==> config.mk <==
export PLATFORM = ihp-sg13g2
export DESIGN_NAME = draw_player_dog
export DESIGN_NICKNAME = d
export VERILOG_FILES = /design/src/rtl/players_pkg.sv /design/src/rtl/player_anim_fsm.sv /design/src/rtl/draw_player_dog.sv
export SDC_FILE = /design/constraint.sdc
export NUM_CORES = 1
export LEC_CHECK = 0
export ABC_AREA = 1
export BUFFER_PORTS_ARGS = -buffer_cell sg13g2_buf_1
export CORE_MARGIN = 20
export CORE_UTILIZATION = 60
export CTS_BUF_LIST = sg13g2_buf_2 sg13g2_buf_4 sg13g2_buf_8
export CTS_CLUSTER_SIZE = 5
export DETAILED_ROUTE_END_ITERATION = 8
export GPL_TIMING_DRIVEN = 0
export PLACE_DENSITY = 0.86
export SYNTH_ARGS = -nofsm -noshare
export SYNTH_HDL_FRONTEND = slang
export SYNTH_HIERARCHICAL = 1
export SYNTH_SLANG_ARGS = --single-unit
==> constraint.sdc <==
create_clock -name clk -period 4 [get_ports clk]
set_clock_uncertainty 0.15 [all_clocks]
set_input_delay 0.4 -clock clk [delete_from_list [all_inputs] [get_ports clk]]
set_output_delay 0.4 -clock clk [all_outputs]
set_load 0.005 [all_outputs]
==> src/rtl/players_pkg.sv <==
// Shared constants and types for the player sprite drawers (dog, cat).
package players_pkg;

  localparam int DOG_W          = 140;
  localparam int DOG_H          = 151;
  localparam int DOG_IMAGE_SIZE = DOG_W * DOG_H;
  localparam int DOG_ADDR_W     = $clog2(DOG_IMAGE_SIZE);

  localparam logic [11:0] TRANSP_DEFAULT = 12'hF0F;

  localparam int WALK_TICKS_DEFAULT  = 8;
  localparam int THROW_TICKS_DEFAULT = 20;

  typedef enum logic [1:0] {
    IDLE  = 2'd0,
    WALK  = 2'd1,
    THROW = 2'd2
  } anim_state_t;

  localparam logic [1:0] FRAME_IDLE   = 2'd0;
  localparam logic [1:0] FRAME_WALK_B = 2'd1;
  localparam logic [1:0] FRAME_THROW  = 2'd2;

  typedef struct packed {
    logic [10:0] hcount;
    logic [10:0] vcount;
    logic        hsync;
    logic        hblnk;
    logic        vsync;
    logic        vblnk;
  } vga_timing_t;

endpackage

==> src/rtl/player_anim_fsm.sv <==
// Sprite animation sequencer: advances only on vsync rising edges so the
// selected ROM frame never changes part-way through a screen.
//
//   state | meaning
//   IDLE  | standing still, frame 0
//   WALK  | walking, frame alternates 0/1 every WALK_TICKS ticks
//   THROW | throw frame held for THROW_TICKS ticks
module player_anim_fsm
  import players_pkg::*;
#(
  parameter int WALK_TICKS  = WALK_TICKS_DEFAULT,
  parameter int THROW_TICKS = THROW_TICKS_DEFAULT
) (
  input  logic       clk,
  input  logic       rst,
  input  logic       vsync,
  input  logic       walking,
  input  logic       throw_req,
  output logic [1:0] frame_sel,
  output logic       throwing
);

  localparam int MAX_TICKS = (WALK_TICKS > THROW_TICKS) ? WALK_TICKS : THROW_TICKS;
  localparam int CNT_W     = $clog2(MAX_TICKS + 1);

  localparam logic [CNT_W-1:0] WALK_LOAD  = CNT_W'(WALK_TICKS - 1);
  localparam logic [CNT_W-1:0] THROW_LOAD = CNT_W'(THROW_TICKS - 1);

  anim_state_t      state_q, state_d;
  logic [CNT_W-1:0] cnt_q, cnt_d;
  logic             walk_b_q, walk_b_d;
  logic             throw_pend_q, throw_pend_d;
  logic             vsync_q;
  logic [1:0]       frame_q, frame_d;
  logic             tick;
  logic             pend;

  always_ff @(posedge clk) begin
    if (rst) begin
      state_q      <= IDLE;
      cnt_q        <= '0;
      walk_b_q     <= 1'b0;
      throw_pend_q <= 1'b0;
      vsync_q      <= 1'b0;
      frame_q      <= FRAME_IDLE;
    end else begin
      state_q      <= state_d;
      cnt_q        <= cnt_d;
      walk_b_q     <= walk_b_d;
      throw_pend_q <= throw_pend_d;
      vsync_q      <= vsync;
      frame_q      <= frame_d;
    end
  end

  always_comb begin
    tick         = vsync & ~vsync_q;
    // a request arriving on the tick clock itself still counts
    pend         = throw_pend_q | throw_req;
    state_d      = state_q;
    cnt_d        = cnt_q;
    walk_b_d     = walk_b_q;
    throw_pend_d = throw_pend_q;
    frame_d      = FRAME_IDLE;

    if (throw_req && state_q != THROW) throw_pend_d = 1'b1;

    if (tick) begin
      case (state_q)
        IDLE: begin
          if (pend) begin
            state_d      = THROW;
            cnt_d        = THROW_LOAD;
            throw_pend_d = 1'b0;
          end else if (walking) begin
            state_d  = WALK;
            cnt_d    = WALK_LOAD;
            walk_b_d = 1'b0;
          end
        end
        WALK: begin
          if (pend) begin
            state_d      = THROW;
            cnt_d        = THROW_LOAD;
            throw_pend_d = 1'b0;
          end else if (!walking) begin
            state_d  = IDLE;
            walk_b_d = 1'b0;
          end else if (cnt_q == '0) begin
            walk_b_d = ~walk_b_q;
            cnt_d    = WALK_LOAD;
          end else begin
            cnt_d = cnt_q - CNT_W'(1);
          end
        end
        THROW: begin
          if (cnt_q == '0) begin
            walk_b_d = 1'b0;
            if (walking) begin
              state_d = WALK;
              cnt_d   = WALK_LOAD;
            end else begin
              state_d = IDLE;
            end
          end else begin
            cnt_d = cnt_q - CNT_W'(1);
          end
        end
        default: state_d = IDLE;
      endcase
    end

    case (state_d)
      THROW:   frame_d = FRAME_THROW;
      WALK:    frame_d = walk_b_d ? FRAME_WALK_B : FRAME_IDLE;
      default: frame_d = FRAME_IDLE;
    endcase
  end

  assign frame_sel = frame_q;
  assign throwing  = (state_q == THROW);

endmodule

==> src/rtl/draw_player_dog.sv <==
// Dog sprite drawer: box test and ROM address (S1), external ROM read (S2),
// colour-key composite over the background (S3). Timing is delayed to match.
module draw_player_dog
  import players_pkg::*;
#(
  parameter int          SPR_W       = DOG_W,
  parameter int          SPR_H       = DOG_H,
  parameter logic [11:0] TRANSP      = TRANSP_DEFAULT,
  parameter int          WALK_TICKS  = WALK_TICKS_DEFAULT,
  parameter int          THROW_TICKS = THROW_TICKS_DEFAULT
) (
  input  logic                  clk,
  input  logic                  rst,
  input  logic [10:0]           hcount_in,
  input  logic [10:0]           vcount_in,
  input  logic                  hsync_in,
  input  logic                  hblnk_in,
  input  logic                  vsync_in,
  input  logic                  vblnk_in,
  input  logic [11:0]           rgb_in,
  input  logic [11:0]           xpos,
  input  logic [11:0]           ypos,
  input  logic                  walking,
  input  logic                  throw_req,
  output logic [DOG_ADDR_W-1:0] rom_addr,
  output logic [1:0]            frame_sel,
  input  logic [11:0]           rom_rgb,
  output logic [10:0]           hcount_out,
  output logic [10:0]           vcount_out,
  output logic                  hsync_out,
  output logic                  hblnk_out,
  output logic                  vsync_out,
  output logic                  vblnk_out,
  output logic [11:0]           rgb_out,
  output logic                  throwing
);

  vga_timing_t           timing_in, timing_q1, timing_q2, timing_q3;
  logic [12:0]           h_ext, v_ext, x_ext, y_ext, dx, dy;
  logic                  in_box;
  logic [DOG_ADDR_W-1:0] addr_next, rom_addr_q;
  logic                  in_box_q1, in_box_q2;
  logic [11:0]           rgb_q1, rgb_q2, rgb_mix, rgb_out_q;
  logic                  use_bg;

  assign timing_in = {hcount_in, vcount_in, hsync_in, hblnk_in, vsync_in, vblnk_in};

  // 13-bit sums so a box near the 12-bit limit never wraps around
  assign h_ext = {2'b00, hcount_in};
  assign v_ext = {2'b00, vcount_in};
  assign x_ext = {1'b0, xpos};
  assign y_ext = {1'b0, ypos};
  assign dx    = h_ext - x_ext;
  assign dy    = v_ext - y_ext;

  assign in_box = (h_ext >= x_ext) && (h_ext < x_ext + 13'(SPR_W)) &&
                  (v_ext >= y_ext) && (v_ext < y_ext + 13'(SPR_H));

  assign addr_next = in_box ?
                     DOG_ADDR_W'(dy) * DOG_ADDR_W'(SPR_W) + DOG_ADDR_W'(dx) :
                     '0;

  assign use_bg  = timing_q2.hblnk | timing_q2.vblnk | ~in_box_q2 | (rom_rgb == TRANSP);
  assign rgb_mix = use_bg ? rgb_q2 : rom_rgb;

  always_ff @(posedge clk) begin
    if (rst) begin
      timing_q1  <= '0;
      timing_q2  <= '0;
      timing_q3  <= '0;
      rgb_q1     <= '0;
      rgb_q2     <= '0;
      in_box_q1  <= 1'b0;
      in_box_q2  <= 1'b0;
      rom_addr_q <= '0;
      rgb_out_q  <= '0;
    end else begin
      timing_q1  <= timing_in;
      timing_q2  <= timing_q1;
      timing_q3  <= timing_q2;
      rgb_q1     <= rgb_in;
      rgb_q2     <= rgb_q1;
      in_box_q1  <= in_box;
      in_box_q2  <= in_box_q1;
      rom_addr_q <= addr_next;
      rgb_out_q  <= rgb_mix;
    end
  end

  assign rom_addr   = rom_addr_q;
  assign rgb_out    = rgb_out_q;
  assign hcount_out = timing_q3.hcount;
  assign vcount_out = timing_q3.vcount;
  assign hsync_out  = timing_q3.hsync;
  assign hblnk_out  = timing_q3.hblnk;
  assign vsync_out  = timing_q3.vsync;
  assign vblnk_out  = timing_q3.vblnk;

  player_anim_fsm #(
    .WALK_TICKS  (WALK_TICKS),
    .THROW_TICKS (THROW_TICKS)
  ) u_anim (
    .clk       (clk),
    .rst       (rst),
    .vsync     (vsync_in),
    .walking   (walking),
    .throw_req (throw_req),
    .frame_sel (frame_sel),
    .throwing  (throwing)
  );

endmodule
* Yosys cells after proc, flatten, opt, wreduce, memory -nomap -nowiden
Cells that the tools add are included.
** Operators by class
- Eq/ne operators :: 7
- Magnitude comparators :: 4
- Bitwise logic cells :: 9
- Muxes and demuxes :: 30
- Multiply operators :: 1
- $add $sub $neg :: 6
- Reduce and logical (&&, ||, !) cells :: 10
** Operators with widths (number)
- two-way mux 5 bit :: 6
- adder 12 x 8 -> 13 bit (second input constant) :: 2
- less-than comparator 11 x 13 -> 1 bit :: 2
- subtractor 11 x 12 -> 13 bit :: 2
- >= comparator 11 x 12 -> 1 bit :: 2
- adder 15 x 13 -> 15 bit :: 1
- case mux 5 bit (3 select lines) :: 1
- multiplier 13 x 6 -> 13 bit (second input constant) :: 1
- two-way mux 1 bit :: 13
- equality test 12 bit (second input constant) :: 1
- two-way mux 12 bit :: 1
- two-way mux 2 bit :: 6
- case mux 2 bit (3 select lines) :: 1
- logical NOT 5 bit :: 1
- subtractor 5 x 1 -> 5 bit (second input constant) :: 1
- equality test 2 x 1 -> 1 bit (second input constant) :: 2
- equality test 2 bit (second input constant) :: 2
- logical AND 1 bit :: 4
- inverter 1 bit :: 4
- OR 1 bit :: 4
- case mux 2 bit (2 select lines) :: 1
- OR reduction 2 bit :: 2
- inequality test 3 x 2 -> 1 bit (second input constant) :: 1
- case mux 1 bit (3 select lines) :: 1
- other kinds (5) :: 5
** Storage, ports and cells
- Input bits :: 78
- Output and inout port bits :: 56
- Word-level logic and storage cells :: 96
- Bits in registers :: 142

* Logic depth before layout (Yosys ltp)
Gate-level depths: netlist of run 1.
- Depth after elaboration :: 8
- Gate-level depth with buffers :: 36
- Gate-level depth less buffers :: 36

* Cells and area by module
The synthesis of run 1 kept the hierarchy.
** By module, submodules not included
- draw_player_dog :: times used 1, cells each 854, seq. area each 6417.5 µm², area an instance 12568.1 µm²
- player_anim_fsm :: times used 1, cells each 110, seq. area each 587.9 µm², area an instance 1404.3 µm²

* Least setup slack after synthesis of run 1
Ideal clock, no wire load.
- Path kind :: input -> register
- Start :: input port ypos[1]
- End :: register rom_addr_q[14], in the netlist rom_addr[14]
- Path buffers :: 0
- Stages on the path :: 27
- Setup slack :: 1.241 ns
- Library setup time :: 0.126 ns
- Arrival :: 2.483 ns
- Data required time :: 3.724 ns
- Cell sequence :: xnor2_1 > nand2_1 > nand2_2 > nand2_2 > nand2_2 > nand2_2 > nand2_2 > xor2_1 > inv_4 > nor2_2 > inv_2 > nand3_1 > nand2_1 > nand2_1 > nand3_1 > nand2_1 > a21oi_2 > o21ai_1 > nand2_2 > nand2_2 > nand2_2 > nand2_2 > nand2_2 > nand2_2 > xor2_1 > nand3_1 > a21oi_1
** Between the ends
- Longest elaborated chain between the ends :: 5
- Elaborated cells on any way between the ends :: 10
- Those cells by class :: add/sub (3); mul (1); order compare (2); bitwise (1); reduce/logical (3)
** Ends and longest elaborated chain
- from (decl) :: line draw_player_dog.sv:22 : input logic [11:0] ypos,
- branches (longest 5 deep; another with adder 15 x 13 -> 15 bit)
- to (signal assigned) :: line draw_player_dog.sv:85 : rom_addr_q <= addr_next;
- to (decl) :: line draw_player_dog.sv:41 : logic [DOG_ADDR_W-1:0] addr_next, rom_addr_q;
Parallel ways; which one is timed is not known.
A chain may end at the register's enable or synchronous reset.

* Worst setup path in the final report of run 1
- Start :: input port xpos[2]
- End :: register rom_addr_q[6], in the netlist rom_addr[6]
** Between the ends
- Longest elaborated chain between the ends :: 7
- Elaborated cells on any way between the ends :: 10
- Those cells by class :: add/sub (3); order compare (2); bitwise (1); reduce/logical (4)
** Ends and longest elaborated chain
- from (decl) :: line draw_player_dog.sv:21 : input logic [11:0] xpos,
- adder 12 x 8 -> 13 bit :: line draw_player_dog.sv:56 : assign in_box = (h_ext >= x_ext) && (h_ext < x_ext + 13'(SPR_W)) &&
- less-than comparator 11 x 13 -> 1 bit :: line draw_player_dog.sv:56
- logical AND 1 bit (2 in a row) :: line draw_player_dog.sv:56
- logical AND 1 bit :: line draw_player_dog.sv:57 : (v_ext >= y_ext) && (v_ext < y_ext + 13'(SPR_H));
- inverter 1 bit (no line)
- OR reduction 2 bit (no line)
Parallel ways exist; a longest one is shown, timed or not.

==> metrics.yaml, run 1 <==
die_w_um: 193
seq_area_um2: 7010
track_usage: 0.0999
cp.required_ns: 4.01
syn_avg_cell_area_um2: 14.5
ctsHtreeMaxLevel: 5
detailed_place_hpwl_mm: 20.6
clk_latency_ns: 0.30
multi_input_area_um2: 6050
die_y_um: 193
wl_per_cell_um: 20.8
drv_slew: 0
worst_setup_path_start_kind: "input pin"
coreArea_um2: 22400
dieArea_um2: 37100
synth_top_area_cell: "dfrbpq_1"
io_buffers: 132
crit_start: "xpos[2]"
vdd_ir_drop_max_mv: 6.78
period_share: 0.763
cap_viol_max_count: 0
routed_wl_mm: 27.4
powerDensity_nw_per_um2: 242
syn_to_final_growth_pct: 23.9
tightest_slew_ns: 0.431
reg2reg_from: "timing_q2[0]"
cts_inserted_buffers: 49
cts_tree: "done"
setup_tns_ns: 0
synth_warnings: 4
synthTopCellsByCount: "nand2_1 (164), dfrbpq_1 (143), inv_1 (127), nor2b_1 (92), nor2_1 (89)"
synthDistinctLibCells: 29
power_mw: 4.18
crit_fanout: 8
seq_area_frac_synth: 0.501
ioPinCount: 134
rows: 39
synthesis.area_um2: 14000
hold_path_class: "input pin to flop"
num-fill-cells: 984
synth-seq-cells: 143
drc: 0
antenna_found_initial: 0
fmax_ghz: 0.328
worst_slack_ns: 0.948
drive_gt1_frac: 0.0767
fin_crit_ns: 3.05
max_slew_margin: 0.828
arrival_ns: 3.06
dpl.cell_count: 1253
taps: 0
grt_start_max_net_pins: 17
viasPerCell: 5.08
vias: 6690
drt_pass1_iterations: 4
hold_buffers: 0
grt_pass1_wl_mm: 42.2
fin_nets: 1382
postCtsSetupRepairBufs: 0
power_leakage_nw: 425
cts_sinks: 143
clock_path_buffers: 3
cts_resized: 0
drv_fanout: 1
start_util: 0.623
critPathCaptureType: "flop"
violations: "max-fanout violations"
place_ws_ns: 0.685
status: "finished, violations left"
drt-initial-drc-count: 385
hp-start: "rgb_in[7]"
finalHoldViolCount: 0
synth-main-ff-cell: "dfrbpq_1"
setup_violations: 0
gr-total-overflow: 0
gp_congestion: 0.518
antenna_cells: 0
synth.area.top_cells: "dfrbpq_1 (50%), nand2_1 (8.5%), nor2b_1 (6.0%)"
netlist.area_leader.share: 0.501
rsz0062_at_grt: "false"
cts-root-buf: "buf_8"
worstSetupPathType: "input pin to flop"
grt_pass1_vias: 6531
finalNonFillerCells: 1317
synth.most_common_cell: "nand2_1"
path_clk_slew_ns: 0.03
netlist_instances: 964
ant_nets: 0
## sequential cells by signal (all words and copies together) (netlist names), 2 cells and up
name	count
u_anim/frame_sel	2
u_anim/state_q	2
timing_q1	26
timing_q2	26
rgb_q1	12
rom_addr	15
rgb_out	12
vcount_out	11
u_anim/cnt_q	5
hcount_out	11
rgb_q2	12
## final timing paths
kind,endpoint,slack [ns],cells after the start
worst max-delay path,rom_addr[6],0.95,26
worst min-delay path,rgb_q1[7],0.09,2
worst max register to register,rgb_out[5],2.67,7
worst min register to register,hcount_out[3],0.10,1
## power breakdown
group / internal [mW] / switching [mW]
Clock: 0.906 / 0.470
Combinational: 0.300 / 0.498
Sequential: 2.00 / 0.0115
Total: 3.20 / 0.980
## stage by stage
| stage | hold WS [ns] | util | instance area (um^2) |
|---|---|---|---|
| after floorplan | 0.0964 | - | 15000 |
| after global placement | 0.0975 | 0.711 | 16000 |
| after detailed placement | 0.0980 | 0.716 | 16100 |
| after CTS | 0.0673 | 0.772 | 17300 |
| after global routing | 0.0550 | 0.772 | 17300 |
| final | 0.0884 | 0.772 | 17300 |
## metal layers
metal	up-vias	wire [um]	GRT usage
Metal2	2821	15600	0.267
Metal5	-	8	0
Metal4	6	1190	0.00582
Metal1	3690	-	-
Metal3	173	10600	0.142
## logic make-up after synthesis
logic type             after synthesis  share of synthesized area
AO/OA/AOI/OAI                      111                     0.0769
XOR/XNOR                            55                     0.0571
buffers and inverters              153                     0.0648
flip-flops                         143                      0.501
other                                2                    0.00104
AND/OR/NAND/NOR                    500                      0.299
## worst max-delay path, stage by stage
cell	delay, ns
buf_1	0.11
nor2_1	0.09
inv_1	0.09
nand2_1	0.06
nor2b_1	0.18
nand2b_1	0.13
nand2_1	0.06
o21ai_1	0.07
nand2_1	0.08
o21ai_1	0.08
nand2_1	0.10
nand3_1	0.05
nand2_1	0.08
inv_1	0.04
o21ai_1	0.08
nand2_1	0.06
nand3_1	0.13
nand3_1	0.10
nand2_1	0.08
nor2_1	0.12
nand3_1	0.10
nor2_1	0.22
inv_1	0.09
buf_1	0.15
buf_1	0.21
nor2_1	0.12
## cells in the final DEF (no fill, tap or decap), drive strengths merged
cell	synthesis	final
a21o	6	6
a21oi	49	49
a221oi	2	2
a22oi	7	7
and2	1	1
buf	20	217
dfrbpq	143	143
inv	133	148
nand2	198	198
nand2b	13	13
nand3	76	76
nand3b	4	4
nand4	6	6
nor2	94	94
nor2b	92	92
nor3	14	14
nor4	1	1
o21ai	47	47
or2	1	1
tiehi	2	143
xnor2	42	42
xor2	13	13
## layout make-up
| class | instances | share of cell area |
|---|---|---|
| Sequential cell | 143 | 0.405 |
| Inverter | 133 | 0.0433 |
| Timing Repair Buffer | 148 | 0.0621 |
| Buffer | 20 | 0.00902 |
| Clock buffer | 49 | 0.0668 |
| Multi-Input combinational cell | 666 | 0.349 |
| Clock inverter | 15 | 0.00472 |
| Tie cell | 143 | 0.0600 |
(Power assumes the default switching activity.)
==> run 2: changes to the inputs <==
--- a/config.mk
+++ b/config.mk
@@ -8,12 +8,12 @@
 export ABC_AREA = 1
 export BUFFER_PORTS_ARGS = -buffer_cell sg13g2_buf_1
 export CORE_MARGIN = 20
-export CORE_UTILIZATION = 60
+export CORE_UTILIZATION = 53
 export CTS_BUF_LIST = sg13g2_buf_2 sg13g2_buf_4 sg13g2_buf_8
 export CTS_CLUSTER_SIZE = 5
 export DETAILED_ROUTE_END_ITERATION = 8
 export GPL_TIMING_DRIVEN = 0
-export PLACE_DENSITY = 0.86
+export PLACE_DENSITY = 0.8
 export SYNTH_ARGS = -nofsm -noshare
 export SYNTH_HDL_FRONTEND = slang
 export SYNTH_HIERARCHICAL = 1
==> constraint.sdc (replaced) <==
create_clock -name clk -period 2.8 [get_ports clk]
set_clock_uncertainty 0.15 [all_clocks]
set_input_delay 0.28 -clock clk [delete_from_list [all_inputs] [get_ports clk]]
set_output_delay 0.28 -clock clk [all_outputs]
set_load 0.005 [all_outputs]
==> run 2 against run 1 <==
  * The run still ends with max-fanout violations unresolved
  * Sequential cell count stayed put
  * Final area increased by 4.1%
  * Setup slack lost 0.86 ns
  * Combinational power rose by 52%
  * Largest power group unchanged
  * Count of clock-buffer cells in the layout is the same
  * Sequential share of layout area decreased by 1.6 points
==> metrics.yaml, run 2 (synthesis results as in run 1) <==
setup_violations: 0  # unchanged
drv_fanout: 1  # unchanged
worst_slack_ns: 0.0893  # was 0.948 ns
cts_tree: "done"  # unchanged
clock_path_buffers: 3  # unchanged
dpl_cell_area_um2: 16100  # unchanged
rsz0062_at_grt: "true"  # was false
cts_inserted_buffers: 49  # unchanged
setup_tns_ns: 0  # unchanged
ant_nets: 0  # unchanged
worstSetupPathType: "input pin to flop"  # unchanged
detailed_place_hpwl_mm: 20.0  # was 20.6 mm
finalHoldViolCount: 0  # unchanged
dieArea_um2: 41000  # was 37,100 um^2
ctsHtreeMaxLevel: 5  # unchanged
critPathSlowestCell: "nand3_1"  # was nor2_1
coreArea_um2: 25700  # was 22,400 um^2
ioPinCount: 134  # unchanged
cts-root-buf: "buf_8"  # unchanged
arrival_ns: 2.74  # was 3.06 ns
powerDensity_nw_per_um2: 335  # was 242 nW/um^2
routed_wl_mm: 26.6  # was 27.4 mm
cp_top_family: "simple AND/OR/NAND/NOR gates"  # unchanged
grt_pass1_wl_mm: 41.3  # was 42.2 mm
final_cell_area_um2: 18000  # was 17,300 um^2
worst-path-buf-inv: 2  # was 6
status: "finished, violations left"  # unchanged
worst_setup_path_start_kind: "input pin"  # unchanged
rows: 42  # was 39
viasPerCell: 4.93  # was 5.08
die_w_um: 202  # was 193 um
antenna_cells: 0  # unchanged
track_usage: 0.0863  # was 0.0999
max_slew_margin: 0.907  # was 0.828
fin_crit_ns: 2.71
cap_viol_max_count: 0  # unchanged
grt_pass1_vias: 6552  # was 6,531
most-common-layout-cells: "buf_1 (192), nand2_1 (152), dfrbpq_1 (143), tiehi (143), inv_1 (141)"  # was buf_1 (165), nand2_1 (164), dfrbpq_1 (143), tiehi (143), inv_1 (142)
power_mw: 6.04  # was 4.18 mW
tightest_slew_ns: 0.234  # was 0.431 ns
place_ws_ns: -0.405  # was 0.685 ns
fin_nets: 1436  # was 1,382
slowest_delay_ns: 0.14  # was 0.22 ns
path_clk_slew_ns: 0.03  # about the same
taps: 0  # unchanged
drt-initial-drc-count: 311  # was 385
vias: 6753  # was 6,690
period_share: 0.968
clk_latency_ns: 0.30  # about the same
final_common_cell: "buf_1"  # unchanged
reg2reg_setup_slack_ns: 1.57  # was 2.67 ns
dpl.cell_count: 1253  # unchanged
hold_path_class: "input pin to flop"  # unchanged
finalNonFillerCells: 1371  # was 1,317
drc: 0  # unchanged
drive_gt1_frac: 0.0912  # was 0.0767
cp.required_ns: 2.83  # was 4.01 ns
hp-start: "vcount_in[1]"  # was rgb_in[7]
crit_fanout: 4  # was 8
vdd_ir_drop_max_mv: 7.99  # was 6.78 mV
fmax_ghz: 0.369
reg2reg_from: "u_anim/cnt_q[0]"  # was timing_q2[0]
wl_per_cell_um: 19.4  # was 20.8 um
cpMostUsedCell: "nand2_2"  # was nand2_1
start_util: 0.544  # was 0.623
syn_to_final_growth_pct: 28.9  # was 23.9%
drv_slew: 0  # unchanged
gp_congestion: 0.565  # was 0.518
grt_start_max_net_pins: 17  # unchanged
drt_pass1_iterations: 4  # unchanged
power_leakage_nw: 587  # was 425 nW
gr-total-overflow: 0  # unchanged
crit_start: "vcount_in[1]"  # was xpos[2]
io_buffers: 132  # unchanged
antenna_found_initial: 0  # unchanged
violations: "max-fanout violations"  # unchanged
cts_sinks: 143  # unchanged
die_y_um: 202  # was 193 um
critPathCaptureType: "flop"  # unchanged
-- run 2: cell types whose count changed in the layout (fill, tap and decap cells not counted), sizes merged --
cell,before,now
buf,217,248
dlygate4sd3,0,23
-- run 2: timing repair --
item                                    4_1_cts  5_1_grt
resized for setup                             1       23
setup buffers                                 1       30
pin swaps                                     0       23
endpoints found under the setup margin        8       12
hold buffers                                 22        1
hold endpoints to repair                     22        1
-- run 2: stage by stage --
| step | hold slack (ns) | utilization |
|---|---|---|
| floorplan | 0.0964 | - |
| global placement | 0.0976 | 0.621 |
| detailed placement | 0.0978 | 0.626 |
| CTS | 0.000620 | 0.688 |
| global route | 0.0189 | 0.701 |
| finish | 0.0147 | 0.701 |
-- run 2: worst paths after layout --
| path | endpoint | cells past startpoint |
|---|---|---|
| setup / recovery | rom_addr[14] | 32 |
| hold / removal | timing_q1[5] | 3 |
| setup reg to reg | u_anim/frame_sel[0] | 7 |
| hold reg to reg | rgb_q2[0] | 1 |
-- run 2: power breakdown --
group | total, mW | internal [mW] | switching (mW)
Clock | 1.96 | 1.29 | 0.661
Sequential | 2.87 | 2.85 | 0.0156
Combinational | 1.21 | 0.483 | 0.728
Total | 6.04 | 4.63 | 1.40
-- run 2: layer usage --
layer | share of wire | GRT usage | wire (um) | up-vias
Metal2 | 0.57 | 0.224 | 15200 | 2804
Metal1 | - | - | - | 3809
Metal5 | 0.00023 | 0 | 6 | -
Metal4 | 0.026 | 0.00161 | 696 | 4
Metal3 | 0.40 | 0.130 | 10700 | 136
-- run 2: tightest hold or removal path, stage by stage --
cell and delay [ns]:
buf_2 0.07, inv_1 0.05, nor2_1 0.03
-- run 2: final cells by class --
type                            instances  area, um^2
Timing Repair Buffer                  202        1700
Sequential cell                       143        7010
Clock inverter                         15        81.6
Multi-Input combinational cell        666        6120
Clock buffer                           49        1160
Inverter                              133         751
Tie cell                              143        1040
Fill cell                            1232        7670
Buffer                                 20         156
==> run 3: changes to the inputs <==
--- a/config.mk
+++ b/config.mk
@@ -8,12 +8,11 @@
 export ABC_AREA = 1
 export BUFFER_PORTS_ARGS = -buffer_cell sg13g2_buf_1
 export CORE_MARGIN = 20
-export CORE_UTILIZATION = 53
+export CORE_UTILIZATION = 30
 export CTS_BUF_LIST = sg13g2_buf_2 sg13g2_buf_4 sg13g2_buf_8
-export CTS_CLUSTER_SIZE = 5
+export CTS_CLUSTER_SIZE = 6
 export DETAILED_ROUTE_END_ITERATION = 8
 export GPL_TIMING_DRIVEN = 0
-export PLACE_DENSITY = 0.8
 export SYNTH_ARGS = -nofsm -noshare
 export SYNTH_HDL_FRONTEND = slang
 export SYNTH_HIERARCHICAL = 1
==> run 3 against run 2 <==
  * The flow still finishes with violations (max-fanout violations)
  * Sequential share of layout area down 0.21 points
  * Final area up 0.55%
  * Largest cell class unchanged
  * Sequential cell count unchanged
  * First-iteration DRC count up 0.32%
==> metrics.yaml, run 3 (synthesis results as in run 1) <==
status: "finished, violations left"  # unchanged
violations: "max-fanout violations"  # unchanged
viasPerCell: 4.81  # was 4.93
worstSetupPathType: "input pin to flop"  # unchanged
drv_fanout: 1  # unchanged
drt_pass1_iterations: 4  # unchanged
slowest_delay_ns: 0.16  # was 0.14 ns
dpl_cell_area_um2: 16100  # unchanged
worst_setup_path_start_kind: "input pin"  # unchanged
period_share: 0.942  # was 0.968
rsz0062_at_grt: "true"  # unchanged
cts_sinks: 143  # unchanged
setup_tns_ns: 0  # unchanged
drv_slew: 0  # unchanged
drive_gt1_frac: 0.0968  # was 0.0912
hold_end: "timing_q1[21]"  # was timing_q1[5]
hp-start: "hcount_in[6]"  # was vcount_in[1]
wl_per_cell_um: 20.0  # was 19.4 um
coreArea_um2: 45600  # was 25,700 um^2
cap_viol_max_count: 0  # unchanged
cts-root-buf: "buf_8"  # unchanged
drc: 0  # unchanged
grt_start_max_net_pins: 17  # unchanged
fin_crit_ns: 2.64  # was 2.71 ns
die_w_um: 256  # was 202 um
cpMostUsedCell: "nand2_2"  # unchanged
tightest_slew_ns: 0.240  # was 0.234 ns
reg2reg_setup_slack_ns: 1.54  # was 1.57 ns
cts_inserted_buffers: 49  # unchanged
hold_path_class: "input pin to flop"  # unchanged
gr-total-overflow: 0  # unchanged
crit_fanout: 5  # was 4
drt-initial-drc-count: 312  # was 311
track_usage: 0.0550  # was 0.0863
rows: 56  # was 42
max_slew_margin: 0.904  # was 0.907
r2r-end: "u_anim/frame_sel[0]"  # unchanged
hold_depth: 3  # unchanged
die_y_um: 256  # was 202 um
final_common_cell: "buf_1"  # unchanged
dieArea_um2: 65400  # was 41,000 um^2
routed_wl_mm: 27.5  # was 26.6 mm
cts_tree: "done"  # unchanged
arrival_ns: 2.67  # was 2.74 ns
finalHoldViolCount: 0  # unchanged
taps: 0  # unchanged
ant_nets: 0  # unchanged
power_leakage_nw: 1800  # was 587 nW
syn_to_final_growth_pct: 29.6  # was 28.9%
gp_congestion: 0.549  # was 0.565
cp.required_ns: 2.83  # about the same
reg2reg_from: "u_anim/cnt_q[0]"  # unchanged
fmax_ghz: 0.379  # was 0.369 GHz
most-common-layout-cells: "buf_1 (193), nand2_1 (149), dfrbpq_1 (143), tiehi (143), inv_1 (138)"  # was buf_1 (192), nand2_1 (152), dfrbpq_1 (143), tiehi (143), inv_1 (141)
detailed_place_hpwl_mm: 22.4  # was 20.0 mm
antenna_found_initial: 0  # unchanged
powerDensity_nw_per_um2: 334  # was 335 nW/um^2
start_util: 0.306  # was 0.544
vdd_ir_drop_max_mv: 8.51  # was 7.99 mV
antenna_cells: 0  # unchanged
r2r_cells: 7  # unchanged
grt_pass1_wl_mm: 41.3  # about the same
critPathSlowestCell: "nand3_1"  # unchanged
final_cell_area_um2: 18100  # was 18,000 um^2
vias: 6613  # was 6,753
clk_latency_ns: 0.30  # about the same
setup_violations: 0  # unchanged
ctsHtreeMaxLevel: 5  # unchanged
fin_nets: 1439  # was 1,436
path_clk_slew_ns: 0.03  # about the same
ioPinCount: 134  # unchanged
grt_pass1_vias: 6460  # was 6,552
critPathCaptureType: "flop"  # unchanged
clock_path_buffers: 3  # unchanged
io_buffers: 132  # unchanged
## run 3: cell types whose count changed in the layout (fill, tap and decap cells not counted), sizes merged
cell	change
buf	+3
## run 3: worst max-delay path by stage
stage,from,endpoint,depth (start not counted)
floorplan,ypos[1],rom_addr[14],27
global placement,ypos[1],rom_addr[14],26
detailed placement,ypos[1],rom_addr[14],26
CTS,xpos[1],rom_addr[11],25
global route,vcount_in[1],rom_addr[14],30
finish,vcount_in[1],rom_addr[14],30
## run 3: stage by stage
step           hold slack (ns)  setup slack (ns)   util  instances  total power, mW
2_1_floorplan           0.0964             0.161      -       1105             3.79
3_3_place_gp            0.0975            -0.397  0.350       1237             3.97
3_5_place_dp            0.0978            -0.473  0.352       1253             4.01
4_1_cts                0.00522            0.0261  0.388       1341             6.00
5_1_grt                 0.0169           -0.0976  0.397       1374             6.34
6_report                0.0302             0.164  0.397       1374             6.05
## run 3: timing repair
| action | CTS | global route |
|---|---|---|
| setup buffers | 2 | 34 |
| resized for setup | 2 | 35 |
| hold buffers | 22 | 1 |
| pin swaps | 1 | 32 |
| hold endpoints to repair | 21 | 1 |
| endpoints found under the setup margin | 9 | 12 |
## run 3: layout make-up
type	count	area, um^2
multi-input cells	666	6130
inverters	133	764
flip-flops and latches	143	7010
clock inverters	15	81.6
repair buffers	207	1790
clock buffers	49	1160
tie cells	143	1040
plain buffers	18	140
fillers	2923	27500
## run 3: metal layers
metal	share of wire	routed length [um]	up-vias	track usage
Metal1	-	-	3810	-
Metal5	0	0	-	0
Metal4	0.021	581	0	0
Metal2	0.55	15100	2694	0.137
Metal3	0.43	11800	109	0.0884
## run 3: critical path, delay by kind of cell
kind                   cells  cell delay (ns)
AO/OA/AOI/OAI              2             0.23
buffers and inverters      4             0.37
XOR/XNOR                   3             0.34
AND/OR/NAND/NOR           21             1.42
## run 3: power by group
part           switching, mW  internal, mW
registers             0.0165          2.85
clock network          0.649          1.29
logic                  0.732         0.500
